<file path="src/rtl/solver_dispatch.sv">
// solver_dispatch: host-side sequencer for one solver_control + datapath pair.
// It takes a job command, streams the c limbs into the solver through the
// LOAD write port, starts the solver, waits for completion and returns the
// tagged iteration count through a one-entry valid/ready result buffer.
//
// state        | meaning
// -------------+-------------------------------------------------------
// ST_IDLE      | ready for a command; may hold a pending zero-limb error
// ST_HDR       | one cycle: write num_limbs / iter_lim into the solver
// ST_LOAD_RE   | accept real limbs re[0..n-1]
// ST_LOAD_IM   | accept imaginary limbs im[0..n-1]
// ST_START     | one-cycle start pulse to the solver
// ST_WAIT_DROP | one cycle in which out_ready may still be stale high
// ST_WAIT_DONE | wait for out_ready and a free result buffer

module solver_dispatch #(
    parameter int LIMB_INDEX_BITS = 6,
    parameter int LIMB_BITS       = 32,
    parameter int TAG_BITS        = 16
) (
    input  logic                       i_clock,
    input  logic                       i_reset,
    input  logic                       i_cmd_valid,
    output logic                       o_cmd_ready,
    input  logic [LIMB_INDEX_BITS-1:0] i_cmd_num_limbs,
    input  logic [15:0]                i_cmd_iter_lim,
    input  logic [TAG_BITS-1:0]        i_cmd_tag,
    input  logic                       i_limb_valid,
    output logic                       o_limb_ready,
    input  logic [LIMB_BITS-1:0]       i_limb_data,
    output logic                       o_wr_real_en,
    output logic                       o_wr_imag_en,
    output logic [LIMB_INDEX_BITS-1:0] o_wr_ind,
    output logic [LIMB_BITS-1:0]       o_c_data,
    output logic                       o_wr_num_limbs_en,
    output logic [LIMB_INDEX_BITS-1:0] o_num_limbs_data,
    output logic                       o_wr_iter_lim_en,
    output logic [15:0]                o_iter_lim_data,
    output logic                       o_start,
    input  logic                       i_solver_out_ready,
    input  logic [15:0]                i_solver_count,
    output logic                       o_res_valid,
    input  logic                       i_res_ready,
    output logic [TAG_BITS-1:0]        o_res_tag,
    output logic [15:0]                o_res_count,
    output logic                       o_res_escaped,
    output logic                       o_res_error,
    output logic                       o_busy
);

    localparam logic [LIMB_INDEX_BITS-1:0] LIMB_ONE  = LIMB_INDEX_BITS'(1);
    localparam logic [15:0]                COUNT_MAX = 16'hFFFF;

    typedef enum logic [2:0] {
        ST_IDLE      = 3'd0,
        ST_HDR       = 3'd1,
        ST_LOAD_RE   = 3'd2,
        ST_LOAD_IM   = 3'd3,
        ST_START     = 3'd4,
        ST_WAIT_DROP = 3'd5,
        ST_WAIT_DONE = 3'd6
    } state_t;

    state_t                       r_state;
    state_t                       w_state_next;

    logic [LIMB_INDEX_BITS-1:0]   r_num_limbs;
    logic [15:0]                  r_iter_lim;
    logic [TAG_BITS-1:0]          r_tag;
    logic [LIMB_INDEX_BITS-1:0]   r_idx;
    logic [LIMB_INDEX_BITS-1:0]   w_idx_next;
    logic                         r_err_pend;

    logic                         r_buf_full;
    logic [TAG_BITS-1:0]          r_buf_tag;
    logic [15:0]                  r_buf_count;
    logic                         r_buf_escaped;
    logic                         r_buf_error;

    logic                         w_cmd_ready;
    logic                         w_cmd_fire;
    logic                         w_cmd_zero;
    logic                         w_limb_ready;
    logic                         w_limb_fire;
    logic                         w_last_limb;
    logic                         w_buf_free;
    logic                         w_cap_job;
    logic                         w_cap_err;

    // Handshake qualifiers; cmd_ready depends only on registered state (and
    // reset), never on res_ready.
    always_comb begin
        w_cmd_ready  = (r_state == ST_IDLE) && !r_err_pend && !i_reset;
        w_cmd_fire   = i_cmd_valid && w_cmd_ready;
        w_cmd_zero   = (i_cmd_num_limbs == '0);
        w_limb_ready = (r_state == ST_LOAD_RE) || (r_state == ST_LOAD_IM);
        w_limb_fire  = i_limb_valid && w_limb_ready;
        w_last_limb  = (r_idx == (r_num_limbs - LIMB_ONE));
        // A slot is free when empty or being drained this cycle; the new
        // entry overwrites the drained one.
        w_buf_free   = !r_buf_full || i_res_ready;
        w_cap_err    = r_err_pend && w_buf_free;
    end

    // Next-state, index counter and solver-side strobes.
    always_comb begin
        w_state_next      = r_state;
        w_idx_next        = r_idx;
        o_wr_real_en      = 1'b0;
        o_wr_imag_en      = 1'b0;
        o_wr_num_limbs_en = 1'b0;
        o_wr_iter_lim_en  = 1'b0;
        o_start           = 1'b0;
        w_cap_job         = 1'b0;
        case (r_state)
            ST_IDLE: begin
                if (w_cmd_fire && !w_cmd_zero) begin
                    w_state_next = ST_HDR;
                end
            end
            ST_HDR: begin
                o_wr_num_limbs_en = 1'b1;
                o_wr_iter_lim_en  = 1'b1;
                w_idx_next        = '0;
                w_state_next      = ST_LOAD_RE;
            end
            ST_LOAD_RE: begin
                if (w_limb_fire) begin
                    o_wr_real_en = 1'b1;
                    if (w_last_limb) begin
                        w_idx_next   = '0;
                        w_state_next = ST_LOAD_IM;
                    end else begin
                        w_idx_next = r_idx + LIMB_ONE;
                    end
                end
            end
            ST_LOAD_IM: begin
                if (w_limb_fire) begin
                    o_wr_imag_en = 1'b1;
                    if (w_last_limb) begin
                        w_idx_next   = '0;
                        w_state_next = ST_START;
                    end else begin
                        w_idx_next = r_idx + LIMB_ONE;
                    end
                end
            end
            ST_START: begin
                o_start      = 1'b1;
                w_state_next = ST_WAIT_DROP;
            end
            ST_WAIT_DROP: begin
                w_state_next = ST_WAIT_DONE;
            end
            ST_WAIT_DONE: begin
                if (i_solver_out_ready && w_buf_free) begin
                    w_cap_job    = 1'b1;
                    w_state_next = ST_IDLE;
                end
            end
            default: begin
                w_state_next = ST_IDLE;
            end
        endcase
    end

    // State register and limb index counter.
    always_ff @(posedge i_clock) begin
        if (i_reset) begin
            r_state <= ST_IDLE;
            r_idx   <= '0;
        end else begin
            r_state <= w_state_next;
            r_idx   <= w_idx_next;
        end
    end

    // Command capture; also remembers a zero-limb job until its error result
    // can be placed in the buffer.
    always_ff @(posedge i_clock) begin
        if (i_reset) begin
            r_num_limbs <= '0;
            r_iter_lim  <= '0;
            r_tag       <= '0;
            r_err_pend  <= 1'b0;
        end else begin
            if (w_cmd_fire) begin
                r_num_limbs <= i_cmd_num_limbs;
                r_iter_lim  <= i_cmd_iter_lim;
                r_tag       <= i_cmd_tag;
            end
            if (w_cmd_fire && w_cmd_zero) begin
                r_err_pend <= 1'b1;
            end else if (w_cap_err) begin
                r_err_pend <= 1'b0;
            end
        end
    end

    // One-entry result buffer; a capture takes priority over a drain.
    always_ff @(posedge i_clock) begin
        if (i_reset) begin
            r_buf_full    <= 1'b0;
            r_buf_tag     <= '0;
            r_buf_count   <= '0;
            r_buf_escaped <= 1'b0;
            r_buf_error   <= 1'b0;
        end else if (w_cap_job) begin
            r_buf_full    <= 1'b1;
            r_buf_tag     <= r_tag;
            r_buf_count   <= i_solver_count;
            r_buf_escaped <= (i_solver_count != COUNT_MAX);
            r_buf_error   <= 1'b0;
        end else if (w_cap_err) begin
            r_buf_full    <= 1'b1;
            r_buf_tag     <= r_tag;
            r_buf_count   <= '0;
            r_buf_escaped <= 1'b0;
            r_buf_error   <= 1'b1;
        end else if (r_buf_full && i_res_ready) begin
            r_buf_full <= 1'b0;
        end
    end

    assign o_cmd_ready      = w_cmd_ready;
    assign o_limb_ready     = w_limb_ready;
    assign o_wr_ind         = r_idx;
    assign o_c_data         = i_limb_data;
    assign o_num_limbs_data = r_num_limbs;
    assign o_iter_lim_data  = r_iter_lim;
    assign o_res_valid      = r_buf_full;
    assign o_res_tag        = r_buf_tag;
    assign o_res_count      = r_buf_count;
    assign o_res_escaped    = r_buf_escaped;
    assign o_res_error      = r_buf_error;
    assign o_busy           = (r_state != ST_IDLE);

endmodule
</file>
<file path="config.mk">
export PLATFORM = asap7
export DESIGN_NAME = solver_dispatch
export DESIGN_NICKNAME = d
export VERILOG_FILES = /design/src/rtl/solver_dispatch.sv
export SDC_FILE = /design/constraint.sdc
export NUM_CORES = 1
export LEC_CHECK = 0
export BUFFER_PORTS_ARGS = -buffer_cell BUFx2_ASAP7_75t_R
export CELL_PAD_IN_SITES_DETAIL_PLACEMENT = 1
export CELL_PAD_IN_SITES_GLOBAL_PLACEMENT = 1
export CORE_MARGIN = 1
export CORE_UTILIZATION = 37
export CORNER = WC
export DETAILED_ROUTE_END_ITERATION = 12
export PLACE_DENSITY_LB_ADDON = 0.1
export SYNTH_ARGS = -nofsm -noshare
export SYNTH_HDL_FRONTEND = slang
export SYNTH_SLANG_ARGS = --single-unit
</file>
<file path="constraint.sdc">
# times in ps, capacitances in fF
create_clock -name i_clock -period 510 [get_ports i_clock]
set_input_delay 51 -clock i_clock [delete_from_list [all_inputs] [get_ports i_clock]]
set_output_delay 51 -clock i_clock [all_outputs]
set_load 2 [all_outputs]
</file>
<file path="asap7_excerpts/config.mk">
# Excerpt of asap7/config.mk
# The design's config.mk overrides what is set with ?=.
export DONT_USE_CELLS          = *x1p*_ASAP7* *xp*_ASAP7*
export DONT_USE_CELLS          += SDF* ICG*
export MIN_ROUTING_LAYER       ?= M2
export MIN_CLK_ROUTING_LAYER   ?= M4
export MAX_ROUTING_LAYER       ?= M7
</file>
<file path="asap7_excerpts/tech.lef">
# Excerpt of asap7/lef/asap7_tech_1x_201209.lef
LAYER M1
  TYPE ROUTING ;
  DIRECTION VERTICAL ;
  PITCH 0.036 ;
  WIDTH 0.018 ;
END M1
LAYER M2
  TYPE ROUTING ;
  DIRECTION HORIZONTAL ;
  WIDTH 0.018 ;
  PITCH 0.045 0.036 ;
END M2
LAYER M3
  TYPE ROUTING ;
  DIRECTION VERTICAL ;
  PITCH 0.036 ;
  WIDTH 0.018 ;
END M3
LAYER M4
  TYPE ROUTING ;
  DIRECTION HORIZONTAL ;
  PITCH 0.048 ;
  WIDTH 0.024 ;
END M4
LAYER M5
  TYPE ROUTING ;
  DIRECTION VERTICAL ;
  PITCH 0.048 ;
  WIDTH 0.024 ;
END M5
LAYER M6
  TYPE ROUTING ;
  DIRECTION HORIZONTAL ;
  PITCH 0.064 ;
  WIDTH 0.032 ;
END M6
LAYER M7
  TYPE ROUTING ;
  DIRECTION VERTICAL ;
  PITCH 0.064 ;
  WIDTH 0.032 ;
  TYPE ROUTING ;
  DIRECTION VERTICAL ;
END M7
# Excerpt of asap7/lef/asap7sc7p5t_28_R_1x_220121a.lef
SITE asap7sc7p5t
  CLASS CORE ;
  SIZE 0.054 BY 0.270 ;
END asap7sc7p5t
</file>
<file path="asap7_excerpts/setRC.tcl">
# Excerpt of asap7/setRC.tcl
# kohm/um and fF/um, for estimates until the routed wires are extracted.
set_layer_rc -layer M2 -resistance 4.62311E-02 -capacitance 1.84542E-01
set_layer_rc -layer M3 -resistance 3.63251E-02 -capacitance 1.53955E-01
set_layer_rc -layer M4 -resistance 2.03083E-02 -capacitance 1.89434E-01
set_layer_rc -layer M5 -resistance 1.93005E-02 -capacitance 1.71593E-01
set_layer_rc -layer M6 -resistance 1.18619E-02 -capacitance 1.76146E-01
set_layer_rc -layer M7 -resistance 1.25311E-02 -capacitance 1.47030E-01
set_wire_rc -signal -resistance 3.23151E-02 -capacitance 1.73323E-01
set_wire_rc -clock -resistance 5.13971E-02 -capacitance 1.44549E-01
</file>
<file path="asap7_excerpts/cells.lib">
/* Excerpt of the cell library that the flow read, with its values unchanged. Cells: for some kinds
   of gate, the type with the most total area after synthesis of run 1. Some cells of the worst
   setup path after layout of run 1 are included. Delay tables are given for some arcs of that path,
   cut to the rows and columns near its slews and loads. Of an arc's conditions, only those that set
   its delay on the path are kept. Further tables are examples, with their first few index points
   only. All files have the units and conditions of the first. Other cells, attributes and tables
   are omitted. */
/* asap7/lib/NLDM/asap7sc7p5t_AO_RVT_SS_nldm_211120.lib.gz */
library (asap7sc7p5t_AO_RVT_SS_nldm_211120) {
  delay_model : table_lookup;
  capacitive_load_unit (1,ff);
  leakage_power_unit : "1pW";
  time_unit : "1ps";
  voltage_unit : "1V";
  nom_temperature : 100;
  nom_voltage : 0.63;
  operating_conditions (PVT_0P63V_100C) {
    process : 1;
    temperature : 100;
    voltage : 0.63;
  }
  lu_table_template (delay_template_7x7_x1) {
    variable_1 : input_net_transition;
    variable_2 : total_output_net_capacitance;
  }
  cell (AO21x1_ASAP7_75t_R) {
    area : 0.08748;
    pin (Y) {
      direction : output;
      function : "(A1 * A2) + (B)";
      timing () {
        related_pin : "B";
        timing_sense : positive_unate;
        timing_type : combinational;
        when : "(!A1 * A2)";
        cell_fall (delay_template_7x7_x1) {
          index_1 ("80, 160");
          index_2 ("0.72, 1.44");
          values ( \
            "46.4002, 51.3717", \
            "56.1711, 61.4026" \
          );
        }
      }
    }
    pin (A1) {
      direction : input;
      capacitance : 0.514506;
      rise_capacitance : 0.514506;
      fall_capacitance : 0.50706;
    }
    pin (A2) {
      direction : input;
      capacitance : 0.528252;
      rise_capacitance : 0.528014;
      fall_capacitance : 0.528252;
    }
    pin (B) {
      direction : input;
      capacitance : 0.529141;
      rise_capacitance : 0.525341;
      fall_capacitance : 0.529141;
    }
  }
}
/* asap7/lib/NLDM/asap7sc7p5t_INVBUF_RVT_SS_nldm_220122.lib.gz */
library (asap7sc7p5t_INVBUF_RVT_SS_nldm_211120) {
  lu_table_template (delay_template_7x7_x1) {
    variable_1 : input_net_transition;
    variable_2 : total_output_net_capacitance;
  }
  cell (BUFx2_ASAP7_75t_R) {
    area : 0.0729;
    leakage_power () {
      value : 1885.9;
    }
    pin (Y) {
      direction : output;
      function : "A";
      timing () {
        related_pin : "A";
        timing_sense : positive_unate;
        timing_type : combinational;
        cell_fall (delay_template_7x7_x1) {
          index_1 ("10, 20, 40, 80");
          index_2 ("5.76, 11.52, 23.04");
          values ( \
            "41.8852, 56.3616, 84.4575", \
            "45.5072, 60.0092, 88.1342", \
            "52.5143, 66.8659, 94.9252", \
            "64.2226, 78.8034, 106.827" \
          );
        }
      }
    }
    pin (A) {
      direction : input;
      capacitance : 0.5065;
      rise_capacitance : 0.5065;
      fall_capacitance : 0.506375;
    }
  }
  cell (INVx1_ASAP7_75t_R) {
    area : 0.04374;
    leakage_power () {
      value : 707.158;
    }
    pin (Y) {
      direction : output;
      function : "!A";
    }
    pin (A) {
      direction : input;
      capacitance : 0.578766;
      rise_capacitance : 0.578766;
      fall_capacitance : 0.578112;
    }
  }
  cell (INVx2_ASAP7_75t_R) {
    area : 0.05832;
    pin (Y) {
      direction : output;
      function : "!A";
      timing () {
        related_pin : "A";
        timing_sense : negative_unate;
        timing_type : combinational;
        cell_fall (delay_template_7x7_x1) {
          index_1 ("80, 160");
          index_2 ("1.44, 2.88, 5.76, 11.52");
          values ( \
            "23.0666, 31.2309, 43.3065, 60.842", \
            "31.041, 42.288, 59.2652, 84.1483" \
          );
        }
      }
    }
    pin (A) {
      direction : input;
      capacitance : 1.10936;
      rise_capacitance : 1.10936;
      fall_capacitance : 1.10765;
    }
  }
}
/* asap7/lib/NLDM/asap7sc7p5t_OA_RVT_SS_nldm_211120.lib.gz */
library (asap7sc7p5t_OA_RVT_SS_nldm_211120) {
  lu_table_template (delay_template_7x7_x1) {
    variable_1 : input_net_transition;
    variable_2 : total_output_net_capacitance;
  }
  cell (OA21x2_ASAP7_75t_R) {
    area : 0.10206;
    pin (Y) {
      direction : output;
      function : "(A1 * B) + (A2 * B)";
      timing () {
        related_pin : "B";
        timing_sense : positive_unate;
        timing_type : combinational;
        when : "(A1 * !A2)";
        cell_fall (delay_template_7x7_x1) {
          index_1 ("10, 20");
          index_2 ("1.44, 2.88");
          values ( \
            "26.643, 31.1295", \
            "30.3804, 34.8714" \
          );
        }
      }
    }
    pin (A1) {
      direction : input;
      capacitance : 0.513005;
      rise_capacitance : 0.508331;
      fall_capacitance : 0.513005;
    }
    pin (A2) {
      direction : input;
      capacitance : 0.542924;
      rise_capacitance : 0.542924;
      fall_capacitance : 0.542145;
    }
    pin (B) {
      direction : input;
      capacitance : 0.531608;
      rise_capacitance : 0.531608;
      fall_capacitance : 0.525547;
    }
  }
}
/* asap7/lib/NLDM/asap7sc7p5t_SEQ_RVT_SS_nldm_220123.lib */
library (asap7sc7p5t_SEQ_RVT_SS_nldm_220123) {
  power_lut_template (passive_power_template_7x1) {
    variable_1 : input_transition_time;
  }
  cell (DFFHQNx1_ASAP7_75t_R) {
    area : 0.2916;
    leakage_power () {
      value : 3148.24;
    }
    pin (QN) {
      direction : output;
      function : "IQN";
    }
    pin (CLK) {
      direction : input;
      capacitance : 0.446638;
      rise_capacitance : 0.446567;
      fall_capacitance : 0.446638;
      internal_power () {
        when : "(!D * !QN)";
        fall_power (passive_power_template_7x1) {
          index_1 ("5, 10");
          values ( \
            "0.451302, 0.449199" \
          );
        }
      }
    }
    pin (D) {
      direction : input;
      capacitance : 0.524726;
      rise_capacitance : 0.524726;
      fall_capacitance : 0.518657;
    }
    ff (IQN,IQNN) {
      clocked_on : "CLK";
      next_state : "!D";
    }
  }
}
/* asap7/lib/NLDM/asap7sc7p5t_SIMPLE_RVT_SS_nldm_211120.lib.gz */
library (asap7sc7p5t_SIMPLE_RVT_SS_nldm_211120) {
  lu_table_template (delay_template_7x7_x1) {
    variable_1 : input_net_transition;
    variable_2 : total_output_net_capacitance;
  }
  cell (NOR2x1_ASAP7_75t_R) {
    area : 0.08748;
    pin (Y) {
      direction : output;
      function : "(!A * !B)";
      timing () {
        related_pin : "B";
        timing_sense : negative_unate;
        timing_type : combinational;
        cell_rise (delay_template_7x7_x1) {
          index_1 ("10, 20");
          index_2 ("0.72, 1.44");
          values ( \
            "13.4956, 18.2622", \
            "16.5138, 21.2471" \
          );
        }
      }
    }
    pin (A) {
      direction : input;
      capacitance : 0.940205;
      rise_capacitance : 0.913092;
      fall_capacitance : 0.940205;
    }
    pin (B) {
      direction : input;
      capacitance : 0.955654;
      rise_capacitance : 0.955654;
      fall_capacitance : 0.953931;
    }
  }
  cell (OR3x1_ASAP7_75t_R) {
    area : 0.08748;
    pin (Y) {
      direction : output;
      function : "(A) + (B) + (C)";
      timing () {
        related_pin : "B";
        timing_sense : positive_unate;
        timing_type : combinational;
        cell_fall (delay_template_7x7_x1) {
          index_1 ("20, 40");
          index_2 ("0.72, 1.44, 2.88");
          values ( \
            "45.6194, 51.1394, 60.1678", \
            "49.9718, 55.5064, 64.4964" \
          );
        }
      }
    }
    pin (A) {
      direction : input;
      capacitance : 0.549179;
      rise_capacitance : 0.549179;
      fall_capacitance : 0.548439;
    }
    pin (B) {
      direction : input;
      capacitance : 0.510903;
      rise_capacitance : 0.504309;
      fall_capacitance : 0.510903;
    }
    pin (C) {
      direction : input;
      capacitance : 0.511424;
      rise_capacitance : 0.50249;
      fall_capacitance : 0.511424;
    }
  }
}
</file>
Cells and area after synthesis of run 1, for the excerpt's cell types:

Cells by type
* DFFHQNx1: number 83, area 24.203 um^2
* BUFx2: number 59, area 4.301 um^2
* INVx1: number 85, area 3.718 um^2
* AO21x1: number 30, area 2.624 um^2
* OA21x2: number 19, area 1.939 um^2
* OR3x1: number 11, area 0.962 um^2
* NOR2x1: number 9, area 0.787 um^2
* INVx2: number 2, area 0.117 um^2
* other types (20): number 178, area 19.216 um^2
* all cells: number 476, area 57.868 um^2

Worst setup path after layout of run 1, arc by arc:

Loads are pin plus wire capacitance. Wire resistance can move a delay away from a plain table lookup.

* path kind: reg-to-reg
* launch clock arrival: 93.5 ps

Arcs
* DFFHQNx1: pins CLK to QN, edges rise to rise, wire delay to the input 0.0 ps, input transition 40.1 ps, fanout 6, load capacitance 4.36 fF, arc delay 112.1 ps
* INVx2: pins A to Y, edges rise to fall, wire delay to the input 0.2 ps, input transition 81.0 ps, fanout 5, load capacitance 3.75 fF, arc delay 34.9 ps
* OR3x1: pins B to Y, edges fall to fall, wire delay to the input 0.2 ps, input transition 39.1 ps, fanout 2, load capacitance 1.21 fF, arc delay 53.5 ps
* OR3x1: pins B to Y, edges fall to fall, wire delay to the input 0.1 ps, input transition 25.3 ps, fanout 2, load capacitance 1.84 fF, arc delay 54.7 ps
* BUFx2: pins A to Y, edges fall to fall, wire delay to the input 0.1 ps, input transition 30.8 ps, fanout 18, load capacitance 21.64 fF, arc delay 85.0 ps
* AO21x1: pins B to Y, edges fall to fall, wire delay to the input 6.9 ps, input transition 125.9 ps, fanout 1, load capacitance 0.64 fF, arc delay 51.5 ps
* OA21x2: pins B to Y, edges fall to fall, wire delay to the input 0.1 ps, input transition 17.3 ps, fanout 1, load capacitance 1.15 fF, arc delay 28.4 ps
* NOR2x1: pins B to Y, edges fall to rise, wire delay to the input 0.1 ps, input transition 16.8 ps, fanout 1, load capacitance 0.56 fF, arc delay 14.5 ps

* arrival time: 535.8 ps
* data required time: 580.6 ps
* path slack: 44.8 ps

==> qor.csv, run 1 <==
metric;value;unit
CP max stage cell;DFFHQNx1;
via count;4211;
Worst Skew;6.252;ps
final net count;684;
Netlist cell types;28;
Synth top area share;41.82;%
FF+latch count, synth;83;
vias in the first global route;4286;
Area contributors post-synth;DFFHQNx1 42%, BUFx2 7.4%, INVx1 6.4%;
DR WL M3;542;um
run status;complete, no violations;
CTS sink cnt;83;
pre-CTS WS;55.56;ps
H-tree depth;3;
DPL Wire Length;923.5;um
Worst Hold Class;in2reg;
Max Cap Viol;0;
Synth Warn #;1;
crit-path max cell delay;112;ps
post-route setup TNS;0;ps
Slew @ Worst Pin;170.9;ps
R2R Path Start;r_state[0]$_SDFFE_PP0P_;
TritonCTS buffer count;9;
die height;14.51;um
Commonest cells post-synth;85 x INVx1, 83 x DFFHQNx1, 59 x BUFx2;
routed wire length;1252;um
Ant. Diodes;0;
final setup fails;0;
postcts setup bufs;0;
GP Congestion;0.5440;
most frequent cell after synthesis;INVx1;
Tot GR Track Use;7.394;%
CP startpoint;r_state[0]$_SDFFE_PP0P_;
cell taking the most area after synthesis;DFFHQNx1;
Die X;14.51;um
Fmax;2150;MHz
Core Box Area;154.9;um2
root buf cell;BUFx4;
vias per inst;6.112;
Die Area;210.4;um2
Pwr Density;6604;nW/um2
Final Hold Viols;0;
max-slew violations;0;
Worst Path Required;581;ps
Fin Hold WS;9.202;ps
DRC viols;0;
largest net degree at the start of global routing;37;
headroom to the max-slew limit;46.60;%
I/O pins;195;
M2 wire length;502;um
first-pass GRT wire length;2003;um
worst vdd ir;2010;uV
DR pass1 iterations;4;
initial drt markers;116;
Final min period;465.2;ps
worst hold start;i_cmd_iter_lim[5];
Synth async-reset ratio;0;%
CTS max path bufs;2;
Row Count;46;
Buffers on Ports;130;
clk slew on worst S/H paths;42;ps
fin crit share;91.21;%
Worst-Skew Late Latency;94;ps
Seq/Total Area, Yosys;41.82;%
crit start category;flop;
Area Overhead vs Synth;22.20;%
RSZ-0062 raised after global routing;no;
DR WL M4;127;um
layout cell share with drive strength beyond 1;45.06;%
Mapped Nets;568;
CTS resizes;0;
crit path DAT;536;ps
critical path capture point type;flop;
WS Path Type;reg2reg;
TritonCTS clock tree;built;
cell count after synthesis;476;
ANT nets after route;0;
post-DR wirelength/cell;1.817;um
worst path cell trace;INVx2, OR3x1, OR3x1, BUFx2, AO21x1, OA21x2, NOR2x1;
Syn Area/Cell;0.1216;um2
Worst Path Buf+Inv;2;
Crit Path Max Fanout;18;
Synth Cell Area;57.87;um2
setup ws final;44.82;ps
total grt overflow;0;
predominant post-synthesis flop cell;DFFHQNx1;
P_leak;986.1;nW
Top cell by count, worst path;OR3x1;
initial core utilization;37.35;%
largest delay contributor family on the critical path;simple AND/OR/NAND/NOR gates;
## repair_timing
item                                    4_1_cts  5_1_grt
endpoints found under the setup margin        0        0
endpoints found under the hold margin        38        2
hold buffers                                 38        2
## power breakdown
group | internal, W | switching (W) | total (W)
logic | 0.0000606 | 0.0000613 | 0.000123
registers | 0.000188 | 0.0000156 | 0.000204
clock network | 0.0000864 | 0.0000542 | 0.000141
total | 0.000335 | 0.000131 | 0.000467
## final timing paths
check | endpoint | cells after the start | slack (ps)
worst max-delay path | o_res_escaped$_SDFFE_PP0P_ | 7 | 45
worst min-delay path | o_iter_lim_data[5]$_SDFFE_PP0P_ | 3 | 9
worst max register to register | o_res_escaped$_SDFFE_PP0P_ | 7 | 45
worst min register to register | o_res_error$_SDFFE_PP0P_ | 2 | 100
## tightest hold or removal path: stages
cell and delay [ps]:
BUFx2 23, BUFx2 26, AO21x1 30
## layout by cell type (no fill, tap or decap), types with 11 or more instances in the layout
| master | instances |
|---|---|
| BUFx2 | 178 |
| INVx1 | 84 |
| DFFHQNx1 | 83 |
| AO21x1 | 30 |
| AND3x1 | 28 |
| NAND2x1 | 24 |
| AND2x2 | 19 |
| OAI21x1 | 19 |
| OA211x2 | 19 |
| OA21x2 | 19 |
| OAI22x1 | 17 |
| OR3x1 | 11 |
## registers in the layout, indices dropped and copies added, names as in the netlist
signal	cells
r_tag	16
o_res_tag	16
o_res_escaped	1
o_res_error	1
o_iter_lim_data	16
o_res_valid	1
o_res_count	16
r_state	3
r_err_pend	1
o_num_limbs_data	6
o_wr_ind	6
## kinds of logic after synthesis
group                     after synthesis  share of synthesized area (%)
DFF                                    83                          41.82
AOI/OAI and AO/OA                     109                          20.94
and+or+nand+nor                       112                          17.74
xor gates and xnor gates                9                          2.520
buffers and inverters                 163                          16.98
## routing by layer
metal | global-route usage, % | share of wire, %
M2 | 15.75 | 40
M3 | 13.45 | 43
M4 | 3.547 | 10
M5 | 3.501 | 6.0
M6 | 0.3663 | 0.32
M7 | 0 | 0
## stage by stage
stage                      power, W  area (um2)  instances  util [%]
after floorplan           0.0003057       57.87        476         -
after global placement    0.0003289       64.97        633     41.93
after detailed placement  0.0003297       64.97        633     41.93
after CTS                 0.0004703       70.57        687     45.55
after global routing      0.0004834       70.71        689     45.64
final                     0.0004670       70.71        689     45.64
## cell type report
type | instances | area [um2]
inverters | 87 | 3.849
flip-flops and latches | 83 | 24.20
clock buffers | 15 | 2.712
multi-input cells | 230 | 23.84
repair buffers | 181 | 13.31
fillers | 1058 | 84.21
well taps | 92 | 2.683
clock inverters | 1 | 0.1166
Note: power is estimated with default switching activity, not from simulation.
==> run 2, diff against run 1 <==
Settings changed: CELL_PAD_IN_SITES_DETAIL_PLACEMENT 1 to unset, CELL_PAD_IN_SITES_GLOBAL_PLACEMENT 1 to unset, CORE_UTILIZATION 37 to 49, PLACE_DENSITY set to 0.81, PLACE_DENSITY_LB_ADDON 0.1 to unset.
==> run 2 against run 1 <==
- critical path depth stayed put
- final area is 1.4% lower
- die area is 21% lower
- non-clock buffer count is 1 lower
- worst setup slack better by 18 ps
- sequential cell count stayed put
- global-route usage is 1.1 points higher
- first-iteration DRC count is 48% lower
- core utilization is 16 points higher
==> qor.csv, run 2 (synthesis gave the netlist of run 1 again) <==
metric;value;unit;change
Tot GR Track Use;8.489;%;+1.1 points
via count;4284;;+1.7%
Max Cap Viol;0;;unchanged
R2R Path End;o_res_escaped$_SDFFE_PP0P_;;
DRC viols;0;;unchanged
R2R Path Start;r_state[0]$_SDFFE_PP0P_;;
I/O pins;195;;unchanged
setup ws final;62.55;ps;+17.73 ps
Final min period;447.5;ps;-17.73 ps
Worst-Skew Late Latency;93;ps;about the same
layout cell share with drive strength beyond 1;44.97;%;-0.092 points
initial drt markers;60;;-48%
routed wire length;1138;um;-9.1%
total grt overflow;0;;unchanged
clk slew on worst S/H paths;40;ps;-2 ps
Worst Skew;6.349;ps;+0.09693 ps
Ant. Diodes;0;;unchanged
DPL Wire Length;857;um;-7.2%
CP startpoint;r_state[0]$_SDFFE_PP0P_;;
Worst Reg-to-Reg Cells;7;;unchanged
Buffers on Ports;130;;unchanged
CP max stage cell;DFFHQNx1;;
TritonCTS clock tree;built;;
CTS sink cnt;83;;unchanged
final net count;683;;-0.15%
Fmax;2235;MHz;+4.0%
fin util;61.31;%;+16 points
DR WL M3;509;um;-6.1%
Slew @ Worst Pin;156.4;ps;-14.52 ps
CTS max path bufs;2;;unchanged
headroom to the max-slew limit;51.13;%;+4.5 points
Row Count;39;;-15%
first-pass GRT wire length;1836;um;-8.3%
final setup fails;0;;unchanged
vias per inst;6.356;;+4.0%
Worst Path Required;595;ps;+15 ps
worst vdd ir;2606;uV;+30%
postcts setup bufs;0;;unchanged
reg2reg setup slack;63;ps;+18 ps
fillers;556;;-47%
CP endpoint;o_res_escaped$_SDFFE_PP0P_;;
worst path cell trace;INVx2, OR3x1, OR3x1, OAI21x1, BUFx2, OA21x2, NOR2x1;;
GP Congestion;0.5670;;+4.2%
DR WL M4;143;um;+13%
WS Path Type;reg2reg;;
DR pass1 iterations;3;;-1
area taken by flip-flops and latches;24.20;um2;unchanged
pre-CTS WS;72.60;ps;+17.04 ps
crit path DAT;533;ps;-3 ps
post-route setup TNS;0;ps;unchanged
most common cell after layout, fill and taps aside;BUFx2;;
TritonCTS buffer count;9;;unchanged
Core Box Area;113.7;um2;-27%
Die Area;165.6;um2;-21%
post-DR wirelength/cell;1.688;um;-7.1%
Final Hold Viols;0;;unchanged
ANT nets after route;0;;unchanged
Area Overhead vs Synth;20.48;%;
Pwr Density;6337;nW/um2;-4.0%
run status;complete, no violations;;
root buf cell;BUFx4;;
Die X;12.87;um;-11%
largest net degree at the start of global routing;44;;+19%
critical path capture point type;flop;;
vias in the first global route;4136;;-3.5%
die height;12.87;um;-11%
initial core utilization;50.88;%;+14 points
crit-path max cell delay;112;ps;about the same
crit start category;flop;;
Crit Path Max Fanout;9;;-9
H-tree depth;3;;unchanged
max-slew violations;0;;unchanged
Worst Hold Class;in2reg;;
fin crit share;87.74;%;-3.5 points
commonest non-fill, non-tap cells in the layout;178 x BUFx2, 84 x INVx1, 83 x DFFHQNx1, 30 x AO21x1, 28 x AND3x1;;
multi-input logic area;23.84;um2;unchanged
RSZ-0062 raised after global routing;no;;
Top cell by count, worst path;OR3x1;;
P_leak;976.3;nW;-1.0%
M2 wire length;419;um;-17%
## run 2: cell count changes in the layout (fill, tap and decap cells not counted)
cell / delta
BUFx5: -1
BUFx3: -1
BUFx10: -2
INVx5: +1
BUFx24: -1
BUFx6f: +2
INVx3: +1
## run 2: metrics by stage
step                hold slack (ps)  total power, W  instance area [um2]  cells
floorplan                     63.72       0.0003057                57.87    476
global placement              89.18       0.0003269                64.72    620
detailed placement            89.57       0.0003290                64.72    620
CTS                           6.705       0.0004428                69.72    674
global route                  3.561       0.0004548                69.72    674
finish                        9.756       0.0004418                69.72    674
## run 2: how the worst min path moves through the flow
stage	start	endpoint	slack, ps	cells past startpoint
5_1_grt	i_solver_count[11]	o_res_count[11]$_SDFFE_PP0P_	4	4
6_report	i_solver_count[14]	o_res_count[14]$_SDFFE_PP0P_	10	4
3_3_place_gp	i_cmd_iter_lim[4]	o_iter_lim_data[4]$_SDFFE_PP0P_	89	2
4_1_cts	i_solver_count[14]	o_res_count[14]$_SDFFE_PP0P_	7	4
3_5_place_dp	i_cmd_iter_lim[3]	o_iter_lim_data[3]$_SDFFE_PP0P_	90	2
2_1_floorplan	i_cmd_iter_lim[0]	o_iter_lim_data[0]$_SDFFE_PP0P_	64	1
## run 2: per-layer routing
| layer | global-route usage, % | part of all wire (%) | vias to the layer above |
|---|---|---|---|
| M7 | 0 | 0 | - |
| M6 | 0.1142 | 0 | 0 |
| M5 | 4.067 | 5.7 | 6 |
| M4 | 4.036 | 13 | 124 |
| M3 | 15.88 | 45 | 274 |
| M2 | 17.90 | 37 | 2162 |
| M1 | - | - | 1718 |
## run 2: worst max-delay path, delay by kind of cell (launching register included)
family	cells	cell delay, ps
buf+inv	2	114
flops	1	112
compound gates	2	89
simple gates	3	122
## run 2: where the power goes
part	internal [W]	leakage (nW)	switching, W	total [W]
logic	0.0000607	718	0.0000615	0.000123
registers	0.000188	217	0.0000158	0.000204
clock network	0.0000614	41.5	0.0000536	0.000115
## run 2: repair_timing
item	CTS	global route
gates resized for setup	0	0
hold endpoints to repair	38	0
hold buffers	38	0
## run 2: area by class of cell
| class | instances | share of cell area [%] |
|---|---|---|
| sequential | 83 | 34.71 |
| timing repair buffer | 180 | 19.11 |
| inverter | 87 | 5.521 |
| tap | 78 | 3.262 |
| clock inverter | 3 | 0.4182 |
| multi-input combinational | 230 | 34.19 |
| clock buffer | 13 | 2.781 |
==> run 3, diff against run 2 <==
Settings changed: CORE_UTILIZATION 49 to 45, CTS_CLUSTER_SIZE set to 14, PLACE_DENSITY 0.81 to 0.76.
==> run 3 against run 2 <==
- worst setup slack got worse by 14 ps
- register-to-register slack got worse by 14 ps
- combinational power about the same
- sequential power about the same
- die area increased by 7.5%
- sequential cell count unchanged
- via count decreased by 1.2%
- final area decreased by 0.10%
- non-clock buffer count decreased by 2
- clock power about the same
- wire length increased by 0.88%
==> qor.csv, run 3 (synthesis gave the netlist of run 1 again) <==
metric;value;unit;change
crit path DAT;531;ps;-2 ps
fin area;69.65;um2;-0.10%
Slew @ Worst Pin;193.2;ps;+36.88 ps
CTS max path bufs;2;;unchanged
commonest non-fill, non-tap cells in the layout;174 x BUFx2, 84 x INVx1, 83 x DFFHQNx1, 30 x AO21x1, 28 x AND3x1;;
I/O pins;195;;unchanged
RSZ-0062 raised after global routing;no;;
ANT nets after route;0;;unchanged
Max Cap Viol;0;;unchanged
Core Box Area;124.9;um2;+9.9%
TritonCTS clock tree;built;;
TritonCTS buffer count;9;;unchanged
DR pass1 iterations;4;;+1
via count;4232;;-1.2%
largest net degree at the start of global routing;62;;+41%
max-slew violations;0;;unchanged
Pwr Density;6307;nW/um2;-0.48%
Top cell by count, worst path;OR3x1;;
Final Hold Viols;0;;unchanged
reg2reg setup slack;48;ps;-14 ps
Worst Skew;6.685;ps;+0.3363 ps
first-pass GRT wire length;1870;um;+1.9%
Crit Path Max Fanout;18;;+9
final setup fails;0;;unchanged
fin crit share;90.54;%;+2.8 points
Row Count;41;;+5.1%
most common cell after layout, fill and taps aside;BUFx2;;
hold buffer count at CTS;38;;unchanged
crit-path max cell delay;112;ps;about the same
worst vdd ir;3277;uV;+26%
postcts setup bufs;0;;unchanged
routed wire length;1148;um;+0.88%
CTS resizes;0;;unchanged
Area after DPL;64.69;um2;about the same
layout cell share with drive strength beyond 1;44.78;%;-0.19 points
H-tree depth;3;;unchanged
Worst-Skew Late Latency;93;ps;about the same
worst path cell trace;INVx2, OR3x1, OR3x1, BUFx2, AO21x1, OA21x2, NOR2x1;;
Die X;13.34;um;+3.7%
Fmax;2166;MHz;-3.1%
Worst Path Required;579;ps;-16 ps
Final min period;461.8;ps;+14.30 ps
largest delay contributor family on the critical path;simple AND/OR/NAND/NOR gates;;
crit start category;flop;;
Buffers on Ports;130;;unchanged
die height;13.34;um;+3.7%
initial core utilization;46.32;%;-4.6 points
initial drt markers;82;;+37%
CP max stage cell;DFFHQNx1;;
WS Path Type;reg2reg;;
P_leak;971.3;nW;-0.51%
CTS sink cnt;83;;unchanged
Tot GR Track Use;7.989;%;-0.50 points
vias per inst;6.260;;-1.5%
DRC viols;0;;unchanged
Die Area;178.0;um2;+7.5%
headroom to the max-slew limit;39.61;%;-12 points
Final Total Pwr;0.0004392;W;-0.58%
root buf cell;BUFx4;;
DPL Wire Length;839.9;um;-2.0%
Worst Hold Class;in2reg;;
pre-CTS WS;56.24;ps;-16.36 ps
setup ws final;48.25;ps;-14.30 ps
Ant. Diodes;0;;unchanged
final net count;681;;-0.29%
clk slew on worst S/H paths;39;ps;about the same
total grt overflow;0;;unchanged
post-DR wirelength/cell;1.698;um;+0.58%
run status;complete, no violations;;
Area Overhead vs Synth;20.36;%;
post-route setup TNS;0;ps;unchanged
critical path capture point type;flop;;
GP Congestion;0.5328;;-6.0%
vias in the first global route;4137;;+0.024%
Worst Path Buf+Inv;2;;unchanged
-- run 3: cell types whose count changed in the layout (fill, tap and decap cells not counted), sizes merged --
cell | previous run | this run
INV | 90 | 88
-- run 3: routing by layer --
layer / wire length [um] / vias up / global-route usage [%]
M2: 425 / 2110 / 17.08
M3: 520 / 283 / 14.87
M7: 0 / - / 0
M1: - / 1714 / -
M5: 71 / 8 / 4.360
M4: 130 / 117 / 3.155
M6: 1 / 0 / 0.1401
-- run 3: tightest hold or removal path, cell delays in order --
cell and delay, ps:
BUFx2 25, INVx1 13, OAI22x1 12, AND2x2 27
-- run 3: final timing paths --
path | from | endpoint | cells past startpoint
max | r_state[0]$_SDFFE_PP0P_ | o_res_escaped$_SDFFE_PP0P_ | 7
min | i_solver_count[12] | o_res_count[12]$_SDFFE_PP0P_ | 4
max reg2reg | r_state[0]$_SDFFE_PP0P_ | o_res_escaped$_SDFFE_PP0P_ | 7
min reg2reg | o_res_error$_SDFFE_PP0P_ | o_res_error$_SDFFE_PP0P_ | 2
-- run 3: layout make-up --
cell class / count / area, um2
fillers: 657 / 55.29
multi-input cells: 230 / 23.84
well taps: 82 / 2.391
flip-flops and latches: 83 / 24.20
inverters: 87 / 3.849
clock buffers: 15 / 2.114
repair buffers: 178 / 13.18
clock inverters: 1 / 0.07290
-- run 3: power by group --
group	switching, W	internal [W]	total, W
clock network	0.0000509	0.0000620	0.000113
registers	0.0000155	0.000188	0.000204
logic	0.0000615	0.0000605	0.000123
total	0.000128	0.000310	0.000439
-- run 3: stage by stage --
stage	hold slack, ps	utilization (%)	std cells
6_report	9.842	55.75	676
5_1_grt	4.491	55.75	676
2_1_floorplan	63.72	-	476
3_5_place_dp	89.96	51.78	622
4_1_cts	6.973	55.75	676
3_3_place_gp	89.45	51.78	622
